<file path="src/rtl/noc_rsc_ni_if.sv">
// Bundle of resource-side and switch-side signals of the NoC network interface.
// The slave modport is the NI's view; the master modport is the view of its surroundings.
interface noc_rsc_ni_if #(
  parameter int unsigned ROW_N       = 3,
  parameter int unsigned COL_M       = 3,
  parameter int unsigned PCKT_DATA_W = 8
);
  localparam int unsigned PACKET_W = PCKT_DATA_W + $clog2(ROW_N) + $clog2(COL_M);

  logic                   tx_valid_i;
  logic                   tx_ready_o;
  logic [PACKET_W-1:0]    tx_pckt_i;
  logic [PACKET_W-1:0]    noc_pckt_o;
  logic                   noc_wren_o;
  logic                   noc_full_i;
  logic                   noc_ovrflw_i;
  logic [PACKET_W-1:0]    noc_pckt_i;
  logic                   noc_wren_i;
  logic                   noc_full_o;
  logic                   noc_ovrflw_o;
  logic                   rx_valid_o;
  logic                   rx_ready_i;
  logic [PCKT_DATA_W-1:0] rx_data_o;
  logic [7:0]             ovrflw_cnt_o;
  logic [7:0]             drop_cnt_o;

  modport slave (
    input  tx_valid_i, tx_pckt_i, noc_full_i, noc_ovrflw_i, noc_pckt_i, noc_wren_i, rx_ready_i,
    output tx_ready_o, noc_pckt_o, noc_wren_o, noc_full_o, noc_ovrflw_o, rx_valid_o, rx_data_o,
           ovrflw_cnt_o, drop_cnt_o
  );

  modport master (
    output tx_valid_i, tx_pckt_i, noc_full_i, noc_ovrflw_i, noc_pckt_i, noc_wren_i, rx_ready_i,
    input  tx_ready_o, noc_pckt_o, noc_wren_o, noc_full_o, noc_ovrflw_o, rx_valid_o, rx_data_o,
           ovrflw_cnt_o, drop_cnt_o
  );
endinterface

</file>
<file path="src/rtl/noc_rsc_ni.sv">
// Resource network interface: TX FIFO feeding a switch local port under an IDLE/SEND/STALL FSM,
// and an address-filtering RX FIFO that strips the destination before handing payloads out.
module noc_rsc_ni #(
  parameter int unsigned ROW_N        = 3,
  parameter int unsigned COL_M        = 3,
  parameter int unsigned PCKT_DATA_W  = 8,
  parameter int unsigned FIFO_DEPTH_W = 2,
  parameter int unsigned X_CORD       = 0,
  parameter int unsigned Y_CORD       = 0
) (
  input logic         clk_i,
  input logic         rst_ni,
  noc_rsc_ni_if.slave bus
);
  localparam int unsigned XW       = $clog2(ROW_N);
  localparam int unsigned YW       = $clog2(COL_M);
  localparam int unsigned PACKET_W = PCKT_DATA_W + XW + YW;
  localparam int unsigned DEPTH    = 1 << FIFO_DEPTH_W;

  typedef logic [FIFO_DEPTH_W-1:0] ptr_t;
  typedef logic [FIFO_DEPTH_W:0]   cnt_t;
  typedef enum logic [1:0] {StIdle, StSend, StStall} tx_state_e;

  // ---------------- TX path ----------------
  logic [PACKET_W-1:0] tx_mem_q [DEPTH];
  ptr_t                tx_wr_q, tx_rd_q;
  cnt_t                tx_cnt_q, tx_cnt_d;
  logic                tx_full, tx_empty, tx_push, tx_pop;
  tx_state_e           state_q, state_d;
  logic [1:0]          stall_q, stall_d;
  logic [7:0]          ovrflw_cnt_q;

  assign tx_full        = (tx_cnt_q == cnt_t'(DEPTH));
  assign tx_empty       = (tx_cnt_q == '0);
  assign tx_push        = bus.tx_valid_i && !tx_full;
  assign tx_pop         = (state_q == StSend) && !bus.noc_full_i && !tx_empty;
  assign tx_cnt_d       = tx_cnt_q + cnt_t'(tx_push) - cnt_t'(tx_pop);
  assign bus.tx_ready_o = !tx_full;
  assign bus.noc_wren_o = tx_pop;
  assign bus.noc_pckt_o = tx_pop ? tx_mem_q[tx_rd_q] : '0;
  assign bus.ovrflw_cnt_o = ovrflw_cnt_q;

  // Transitions look at the post-update occupancy so a push in IDLE strobes the very next cycle.
  always_comb begin
    state_d = state_q;
    stall_d = stall_q;
    unique case (state_q)
      StIdle: if (tx_cnt_d != '0) state_d = StSend;
      StSend: if (tx_cnt_d == '0) state_d = StIdle;
      StStall: begin
        stall_d = (stall_q == 2'd0) ? 2'd0 : stall_q - 2'd1;
        if (stall_q <= 2'd1 && !bus.noc_full_i) begin
          state_d = (tx_cnt_d != '0) ? StSend : StIdle;
        end
      end
      default: state_d = StIdle;
    endcase
    if (bus.noc_ovrflw_i) begin
      state_d = StStall;
      stall_d = 2'd3;
    end
  end

  always_ff @(posedge clk_i) begin
    if (!rst_ni) begin
      state_q      <= StIdle;
      stall_q      <= 2'd0;
      tx_wr_q      <= '0;
      tx_rd_q      <= '0;
      tx_cnt_q     <= '0;
      ovrflw_cnt_q <= 8'd0;
    end else begin
      state_q  <= state_d;
      stall_q  <= stall_d;
      tx_cnt_q <= tx_cnt_d;
      if (tx_push) tx_wr_q <= tx_wr_q + ptr_t'(1);
      if (tx_pop)  tx_rd_q <= tx_rd_q + ptr_t'(1);
      if (bus.noc_ovrflw_i && ovrflw_cnt_q != 8'hFF) ovrflw_cnt_q <= ovrflw_cnt_q + 8'd1;
    end
  end

  always_ff @(posedge clk_i) begin
    if (tx_push) tx_mem_q[tx_wr_q] <= bus.tx_pckt_i;
  end

  // ---------------- RX path ----------------
  logic [PCKT_DATA_W-1:0] rx_mem_q [DEPTH];
  ptr_t                   rx_wr_q, rx_rd_q;
  cnt_t                   rx_cnt_q;
  logic                   rx_full, rx_empty, rx_addr_ok, rx_push, rx_pop, rx_drop_full, rx_drop;
  logic                   rx_ovrflw_q;
  logic [7:0]             drop_cnt_q;
  logic [XW-1:0]          rx_dst_x;
  logic [YW-1:0]          rx_dst_y;

  assign rx_dst_x     = bus.noc_pckt_i[PACKET_W-1 -: XW];
  assign rx_dst_y     = bus.noc_pckt_i[PCKT_DATA_W +: YW];
  assign rx_addr_ok   = (rx_dst_x == XW'(X_CORD)) && (rx_dst_y == YW'(Y_CORD));
  assign rx_full      = (rx_cnt_q == cnt_t'(DEPTH));
  assign rx_empty     = (rx_cnt_q == '0);
  // Fullness comes from the registered count, so a same-cycle pop does not rescue a write.
  assign rx_push      = bus.noc_wren_i && rx_addr_ok && !rx_full;
  assign rx_drop_full = bus.noc_wren_i && rx_addr_ok && rx_full;
  assign rx_drop      = bus.noc_wren_i && !rx_push;
  assign rx_pop       = !rx_empty && bus.rx_ready_i;

  assign bus.noc_full_o   = rx_full;
  assign bus.noc_ovrflw_o = rx_ovrflw_q;
  assign bus.rx_valid_o   = !rx_empty;
  assign bus.rx_data_o    = rx_mem_q[rx_rd_q];
  assign bus.drop_cnt_o   = drop_cnt_q;

  always_ff @(posedge clk_i) begin
    if (!rst_ni) begin
      rx_wr_q     <= '0;
      rx_rd_q     <= '0;
      rx_cnt_q    <= '0;
      rx_ovrflw_q <= 1'b0;
      drop_cnt_q  <= 8'd0;
    end else begin
      rx_cnt_q    <= rx_cnt_q + cnt_t'(rx_push) - cnt_t'(rx_pop);
      rx_ovrflw_q <= rx_drop_full;
      if (rx_push) rx_wr_q <= rx_wr_q + ptr_t'(1);
      if (rx_pop)  rx_rd_q <= rx_rd_q + ptr_t'(1);
      if (rx_drop && drop_cnt_q != 8'hFF) drop_cnt_q <= drop_cnt_q + 8'd1;
    end
  end

  always_ff @(posedge clk_i) begin
    if (rx_push) rx_mem_q[rx_wr_q] <= bus.noc_pckt_i[PCKT_DATA_W-1:0];
  end
endmodule

</file>
<file path="src/flat_wrapper.sv">
// flat-port wrapper written by rule: the top's interface ports become plain ports
module noc_rsc_ni_flat 
#(
  parameter int unsigned ROW_N        = 3,
  parameter int unsigned COL_M        = 3,
  parameter int unsigned PCKT_DATA_W  = 8,
  parameter int unsigned FIFO_DEPTH_W = 2,
  parameter int unsigned X_CORD       = 0,
  parameter int unsigned Y_CORD       = 0
)
  (clk_i, rst_ni, bus_tx_valid_i, bus_tx_pckt_i, bus_noc_full_i, bus_noc_ovrflw_i, bus_noc_pckt_i, bus_noc_wren_i, bus_rx_ready_i, bus_tx_ready_o, bus_noc_pckt_o, bus_noc_wren_o, bus_noc_full_o, bus_noc_ovrflw_o, bus_rx_valid_o, bus_rx_data_o, bus_ovrflw_cnt_o, bus_drop_cnt_o);
  noc_rsc_ni_if #(.ROW_N(ROW_N), .COL_M(COL_M), .PCKT_DATA_W(PCKT_DATA_W)) bus_i ();
  input logic clk_i;
  input logic rst_ni;
  input wire logic [$bits(bus_i.tx_valid_i)-1:0] bus_tx_valid_i;
  input wire logic [$bits(bus_i.tx_pckt_i)-1:0] bus_tx_pckt_i;
  input wire logic [$bits(bus_i.noc_full_i)-1:0] bus_noc_full_i;
  input wire logic [$bits(bus_i.noc_ovrflw_i)-1:0] bus_noc_ovrflw_i;
  input wire logic [$bits(bus_i.noc_pckt_i)-1:0] bus_noc_pckt_i;
  input wire logic [$bits(bus_i.noc_wren_i)-1:0] bus_noc_wren_i;
  input wire logic [$bits(bus_i.rx_ready_i)-1:0] bus_rx_ready_i;
  output wire logic [$bits(bus_i.tx_ready_o)-1:0] bus_tx_ready_o;
  output wire logic [$bits(bus_i.noc_pckt_o)-1:0] bus_noc_pckt_o;
  output wire logic [$bits(bus_i.noc_wren_o)-1:0] bus_noc_wren_o;
  output wire logic [$bits(bus_i.noc_full_o)-1:0] bus_noc_full_o;
  output wire logic [$bits(bus_i.noc_ovrflw_o)-1:0] bus_noc_ovrflw_o;
  output wire logic [$bits(bus_i.rx_valid_o)-1:0] bus_rx_valid_o;
  output wire logic [$bits(bus_i.rx_data_o)-1:0] bus_rx_data_o;
  output wire logic [$bits(bus_i.ovrflw_cnt_o)-1:0] bus_ovrflw_cnt_o;
  output wire logic [$bits(bus_i.drop_cnt_o)-1:0] bus_drop_cnt_o;
  assign bus_i.tx_valid_i = bus_tx_valid_i;
  assign bus_i.tx_pckt_i = bus_tx_pckt_i;
  assign bus_i.noc_full_i = bus_noc_full_i;
  assign bus_i.noc_ovrflw_i = bus_noc_ovrflw_i;
  assign bus_i.noc_pckt_i = bus_noc_pckt_i;
  assign bus_i.noc_wren_i = bus_noc_wren_i;
  assign bus_i.rx_ready_i = bus_rx_ready_i;
  assign bus_tx_ready_o = bus_i.tx_ready_o;
  assign bus_noc_pckt_o = bus_i.noc_pckt_o;
  assign bus_noc_wren_o = bus_i.noc_wren_o;
  assign bus_noc_full_o = bus_i.noc_full_o;
  assign bus_noc_ovrflw_o = bus_i.noc_ovrflw_o;
  assign bus_rx_valid_o = bus_i.rx_valid_o;
  assign bus_rx_data_o = bus_i.rx_data_o;
  assign bus_ovrflw_cnt_o = bus_i.ovrflw_cnt_o;
  assign bus_drop_cnt_o = bus_i.drop_cnt_o;
  noc_rsc_ni #(.ROW_N(ROW_N), .COL_M(COL_M), .PCKT_DATA_W(PCKT_DATA_W), .FIFO_DEPTH_W(FIFO_DEPTH_W), .X_CORD(X_CORD), .Y_CORD(Y_CORD)) u_core (.clk_i(clk_i), .rst_ni(rst_ni), .bus(bus_i));
endmodule
</file>
<file path="config.mk">
export PLATFORM = ihp-sg13g2
export DESIGN_NAME = noc_rsc_ni_flat
export DESIGN_NICKNAME = d
export VERILOG_FILES = /design/src/rtl/noc_rsc_ni_if.sv /design/src/rtl/noc_rsc_ni.sv /design/src/flat_wrapper.sv
export SDC_FILE = /design/constraint.sdc
export NUM_CORES = 1
export LEC_CHECK = 0
export ABC_AREA = 1
export ABC_CLOCK_PERIOD_IN_PS = 1700
export BUFFER_PORTS_ARGS = -buffer_cell sg13g2_buf_2
export CORE_UTILIZATION = 50
export DETAILED_ROUTE_END_ITERATION = 7
export HOLD_SLACK_MARGIN = 0.03
export PLACE_DENSITY_LB_ADDON = 0.1
export SLEW_MARGIN = 20
export SYNTH_ARGS = -nofsm -noshare
export SYNTH_HDL_FRONTEND = slang
export SYNTH_SLANG_ARGS = --single-unit
</file>
<file path="constraint.sdc">
create_clock -name clk_i -period 1.7 [get_ports clk_i]
set_clock_uncertainty 0.2 [all_clocks]
set_input_delay 0 -clock clk_i [delete_from_list [all_inputs] [get_ports clk_i]]
set_output_delay 0 -clock clk_i [all_outputs]
set_load 0.005 [all_outputs]
</file>
# Word-level counts from Yosys, hierarchy flattened

Memories as Yosys holds them, arrays and structs flattened. A register that Yosys moved wholly into a read port is not among the register bits.
Index checks and enable logic that the tools add are counted.

Output and inout bits: 41
Word-level logic and storage cells: 87
ROM bits: 0
Bits in latches: 0
Memories kept: 2
RAM bits: 80
Input bits: 31
Bits in registers: 35

Memories:

| name            | words | bits a word | rd ports | clocked after Yosys merged registers in | write ports | line             | RTL |
|---|---|---|---|---|---|---|---|
| u_core.tx_mem_q | 4     | 12          | 1        | 1                                       | 1           | noc_rsc_ni.sv:25 | `logic [PACKET_W-1:0] tx_mem_q [DEPTH];` |
| u_core.rx_mem_q | 4     | 8           | 1        | 1                                       | 1           | noc_rsc_ni.sv:87 | `logic [PCKT_DATA_W-1:0] rx_mem_q [DEPTH];` |

Shift-type cells: 0
Magnitude comparators: 1
Bitwise logic cells: 1
Mux-type cells: 18
Divide/modulo/power cells: 0
Reductions and logical operators: 30
Equality and inequality tests: 12
Multipliers: 0
Add/sub/neg operators: 11

Operators by type and width:

| operator                                                        | count |
|---|---|
| two-way mux 2 bit                                               | 11 |
| adder 8 x 1 -> 8 bit (second input constant)                    | 2 |
| != test 8 bit (second input constant)                           | 2 |
| logical AND 1 bit                                               | 12 |
| two-way mux 12 bit                                              | 1 |
| logical NOT 3 bit                                               | 3 |
| adder 2 x 1 -> 2 bit (second input constant)                    | 4 |
| logical NOT 2 bit                                               | 4 |
| adder 3 x 1 -> 3 bit                                            | 2 |
| == test 3 bit (second input constant)                           | 2 |
| logical NOT 1 bit                                               | 6 |
| != test 3 x 2 -> 1 bit (second input constant)                  | 2 |
| case mux 2 bit (3 select lines)                                 | 1 |
| AND reduction 3 bit                                             | 2 |
| subtractor 3 x 1 -> 3 bit                                       | 2 |
| two-way mux 1 bit                                               | 5 |
| != test 2 x 1 -> 1 bit (second input constant)                  | 2 |
| != test 3 bit (second input constant)                           | 1 |
| nonzero test 3 bit                                              | 1 |
| == test 2 x 1 -> 1 bit (second input constant)                  | 1 |
| == test 2 bit (second input constant)                           | 1 |
| less-or-equal comparator 2 x 1 -> 1 bit (second input constant) | 1 |
| != test 2 bit (second input constant)                           | 1 |
| nonzero test 2 bit                                              | 1 |
| 3 further kinds                                                 | 3 |

# Longest topological paths before layout

Depth in word-level cells: 10
Gate-level depth with buffers: 11
Gate-level depth less buffers: 10

# Least setup slack after synthesis

Ideal clock, no wire load.

Path type: reg2reg
Start point: register u_core.drop_cnt_q[0] (netlist: u_core.bus.drop_cnt_o[0])
End point: register u_core.drop_cnt_q[0] (netlist: u_core.bus.drop_cnt_o[0])
Data arrival time: 0.981 ns
Setup time: 0.124 ns
Slack: 0.395 ns
Buffers on the path: 1
Data required time: 1.376 ns
Period minus slack after synthesis: 1.305 ns
Stages on the path, launching flop included: 10
Path through: dfrbpq_1 > nand3_1 > nor2b_2 > nand2_2 > nor2b_2 > nand2_2 > o21ai_1 > buf_8 > xor2_1 > nor2_1

Longest elaborated chain between the ends: 2
Elaborated cells on any way between the ends: 3
Classes of those cells: 1 x add/sub; 1 x eq/ne; 1 x reduce/logical

Ends and longest elaborated chain:

| element                                                                      | line              | RTL |
|---|---|---|
| start: declaration                                                           | noc_rsc_ni.sv:92  | `logic [7:0] drop_cnt_q;` |
| start signal: assignment                                                     | noc_rsc_ni.sv:125 | `if (rx_drop && drop_cnt_q != 8'hFF) drop_cnt_q <= drop_cnt_q + 8'd1;` |
| parallel branches: the longest is 2 deep, another holds adder 8 x 1 -> 8 bit | n/a               |  |

Several ways; the timed one is not identified.
A chain may end at the register's enable or synchronous reset.

# Final worst setup path

Start point: input port bus_noc_pckt_i[11]
End point: memory u_core.rx_mem_q[3][2]

Longest elaborated chain between the ends: 6

Ends and longest elaborated chain:

| element                                 | line               | RTL |
|---|---|---|
| start: declaration                      | flat_wrapper.sv:19 | `input wire logic [$bits(bus_i.noc_pckt_i)-1:0] bus_noc_pckt_i;` |
| logical NOT 2 bit                       | noc_rsc_ni.sv:98   | `assign rx_addr_ok = (rx_dst_x == XW'(X_CORD)) && (rx_dst_y == YW'(Y_CORD));` |
| logical AND 1 bit                       | noc_rsc_ni.sv:98   |  |
| logical AND 1 bit (2 in series)         | noc_rsc_ni.sv:102  | `assign rx_push = bus.noc_wren_i && rx_addr_ok && !rx_full;` |
| two-way mux 1 bit                       | noc_rsc_ni.sv:130  | `if (rx_push) rx_mem_q[rx_wr_q] <= bus.noc_pckt_i[PCKT_DATA_W-1:0];` |
| two-way mux 1 bit (not written as such) | noc_rsc_ni.sv:130  |  |
| end: declaration                        | noc_rsc_ni.sv:87   |  |

No other way between the ends.

==> run_results.csv <==
group,metric,value,unit
status,outcome,"finished, violations left",
status,failed_checks,"max-fanout violations",
setup_path,slowest_delay,0.38,ns
synthesis,synthTopCellsByCount,"119 x dfrbpq_1, 107 x nand2_1, 83 x o21ai_1, 77 x a21oi_1, 63 x inv_1",
setup_path,arrival,1.71,ns
global_routing,antenna_found_initial,0,
place,hpwlAfterDp,13.73,mm
finish,diodes,0,
clocking,cts_buffer_depth,3,
routing,wl_per_cell,19.79,µm
synthesis,synth_top_area_share,56.61,%
pwr,p_leak,471.6,nW
clocking,cts_max_level,5,
sta,drv_fanout,1,
synthesis,synth_flop_cell,"dfrbpq_1",
min_path,hp-class,"in2reg",
place,post_dp_cell_area,11830,µm²
die,chipWidth,178.5,µm
finish,drive_gt1_share,16.16,%
sta,finalCritPeriodShare,98.18,%
synthesis,synth_warnings,1,
pwr,irDropWorstVdd,8.402,mV
global_routing,grt_overflow_total,0,
die,initial_core_util,51.48,%
synthesis,ys_seq_area_share,56.61,%
place,place_inst,850,
sta,slew_headroom,89.10,%
sta,setup_viol,0,
routing,routed_via_density,5.187,
sta,worstMarginPinSlew,0.2734,ns
routing,vias,4974,
routing,drc_errors,0,
global_routing,grt_pass1_vias,5091,
setup_path,startpoint_type,"input pin",
job,cap_violations,0,
synthesis,avgSynthCellArea,15.97,µm²
die,rows,37,
sta,fin_ws,0.03091,ns
die,die_h,178.5,µm
routing,wl,18.98,mm
finish,instances_no_fill,959,
finish,final_cell_area,14160,µm²
global_routing,track_usage,8.374,%
place,place_ws,0.1433,ns
clocking,clkSlewWorstSetupHoldPaths,0.02,ns
synthesis,yosysMostFrequentCell,"dfrbpq_1",
setup_path,crit_path_cell_trace,"dlygate4sd3_1, buf_2, inv_4, nand2b_1, nor4_2, nand2_2, inv_4, nand2_2, nor2_2, buf_1, nor2_1, a21oi_1, dlygate4sd3_1",
pwr,power.total,9.928,mW
sta,layout_min_cycle_time,1.669,ns
die,num_io_pins,72,
finish,fin_util,70.77,%
place,port_buffers,71,
pwr,power.density,701.2,nW/µm²
sta,finalHoldViolations,0,
synthesis,ys_ff_latch,119,
clocking,cts.sinks,119,
global_routing,grt_max_degree,17,
finish,nets,983,
sta,tns,0,ns
place,place.gp.congestion,0.5028,
synthesis,synth_area,10300,µm²
setup_path,crit_fanout,7,
clocking,clock-root-buffer,"buf_8",
finish,syn_to_final_growth,37.47,%
clocking,clkLatencyLatePin,0.36,ns
setup_path,worstSetupEndpointType,"register",
synthesis,synth_cells,645,
synthesis,synth_area_leaders,"dfrbpq_1 57%, nand2_1 7.5%, o21ai_1 7.3%",
setup_path,slowest_stage,"dlygate4sd3_1",
sta,max_freq,0.5991,GHz
routing,drt_iter0_markers,240,
sta,hold_slack,0.04179,ns
routing,ant_nets,0,
die,nWellTaps,0,
setup_path,crit_required,1.74,ns
setup_path,timing_worst_setup_path_type,"in2reg",
sta,finalMaxSlewViolations,0,
clocking,cts_tree,"done",
finish,fillCellCount,925,
synthesis,synth_area_leader_cell,"dfrbpq_1",
die,core_area,20010,µm²
die,die-area,31870,µm²
synthesis,yosysUniqueCellTypes,31,
routing,drt_pass1_iterations,4,
clocking,cts_buffers,49,
global_routing,grt_first_pass_wirelength,31.19,mm
## flip-flops by register name (all words and copies together) (netlist names), named ones only
name,flops
u_core.stall_q,2
u_core.rx_wr_q,2
u_core.rx_cnt_q,3
u_core.tx_wr_q,2
u_core.tx_rd_q,2
u_core.state_q,2
u_core.bus.drop_cnt_o,8
u_core.tx_cnt_q,3
u_core.bus.noc_ovrflw_o,1
u_core.rx_rd_q,2
u_core.tx_mem_q,48
u_core.bus.ovrflw_cnt_o,8
u_core.rx_mem_q,32
## cell usage in the layout (no fill, tap or decap), drive strengths merged, types with 19 or more instances in the layout
cell,synthesis,final
o21ai,83,83
nand2b,28,28
tiehi,1,119
buf,28,173
dfrbpq,119,119
nand2,119,119
dlygate4sd3,0,42
a21oi,79,79
nand3,19,19
inv,69,78
nor2,49,49
## worst max-delay path, delay by kind of cell
family,cells,cell delay [ns]
buf+inv,6,1.02
compound gates,1,0.08
simple gates,6,0.60
## per-layer routing
layer	wire, µm	GRT usage, %	vias up
Metal5	0	0	-
Metal3	7221	11.58	83
Metal4	392	0.09935	0
Metal2	11360	23.08	2187
Metal1	-	-	2704
## cells by family after synthesis
logic type                count (synthesis)  share of synthesized area (%)
other                                     1                        0.07047
buffers and inverters                    97                          6.783
AOI/OAI and AO/OA                       170                          15.22
DFF                                     119                          56.61
xor gates and xnor gates                 11                          1.550
and+or+nand+nor                         247                          19.77
## where the power goes
| group | switching (mW) | internal (mW) | total [mW] |
|---|---|---|---|
| registers | 0.227 | 4.69 | 4.91 |
| clock network | 1.09 | 2.80 | 3.89 |
| logic | 0.602 | 0.525 | 1.13 |
## path summary, 6_finish.rpt
path / start / to / slack, ns / cells after the start
worst max-delay path: bus_noc_pckt_i[11] / u_core.rx_mem_q[3][2]$_DFFE_PP_ / 0.03 / 13
worst min-delay path: bus_noc_ovrflw_i / u_core.stall_q[0]$_SDFFE_PN0P_ / 0.04 / 4
worst max register to register: u_core.rx_cnt_q[0]$_SDFF_PN0_ / u_core.rx_mem_q[3][2]$_DFFE_PP_ / 0.05 / 10
worst min register to register: u_core.tx_mem_q[0][3]$_DFFE_PP_ / u_core.tx_mem_q[0][3]$_DFFE_PP_ / 0.08 / 2
## layout make-up
class	instances	area, µm²	area share, %
Sequential cell	119	5830	41.18
Multi-Input combinational cell	428	3767	26.61
Timing Repair Buffer	166	1738	12.28
Clock buffer	49	1504	10.62
Tie cell	119	863.7	6.100
Inverter	69	406.4	2.871
Clock inverter	9	48.99	0.3460
## what timing repair did
| item | in CTS | in global routing |
|---|---|---|
| setup buffers | 0 | 9 |
| resized for setup | 0 | 8 |
| endpoints found under the hold margin | 119 | 0 |
| setup endpoints to repair | 0 | 13 |
| hold buffers | 42 | 0 |
Note: power is estimated with default switching activity, not from simulation.
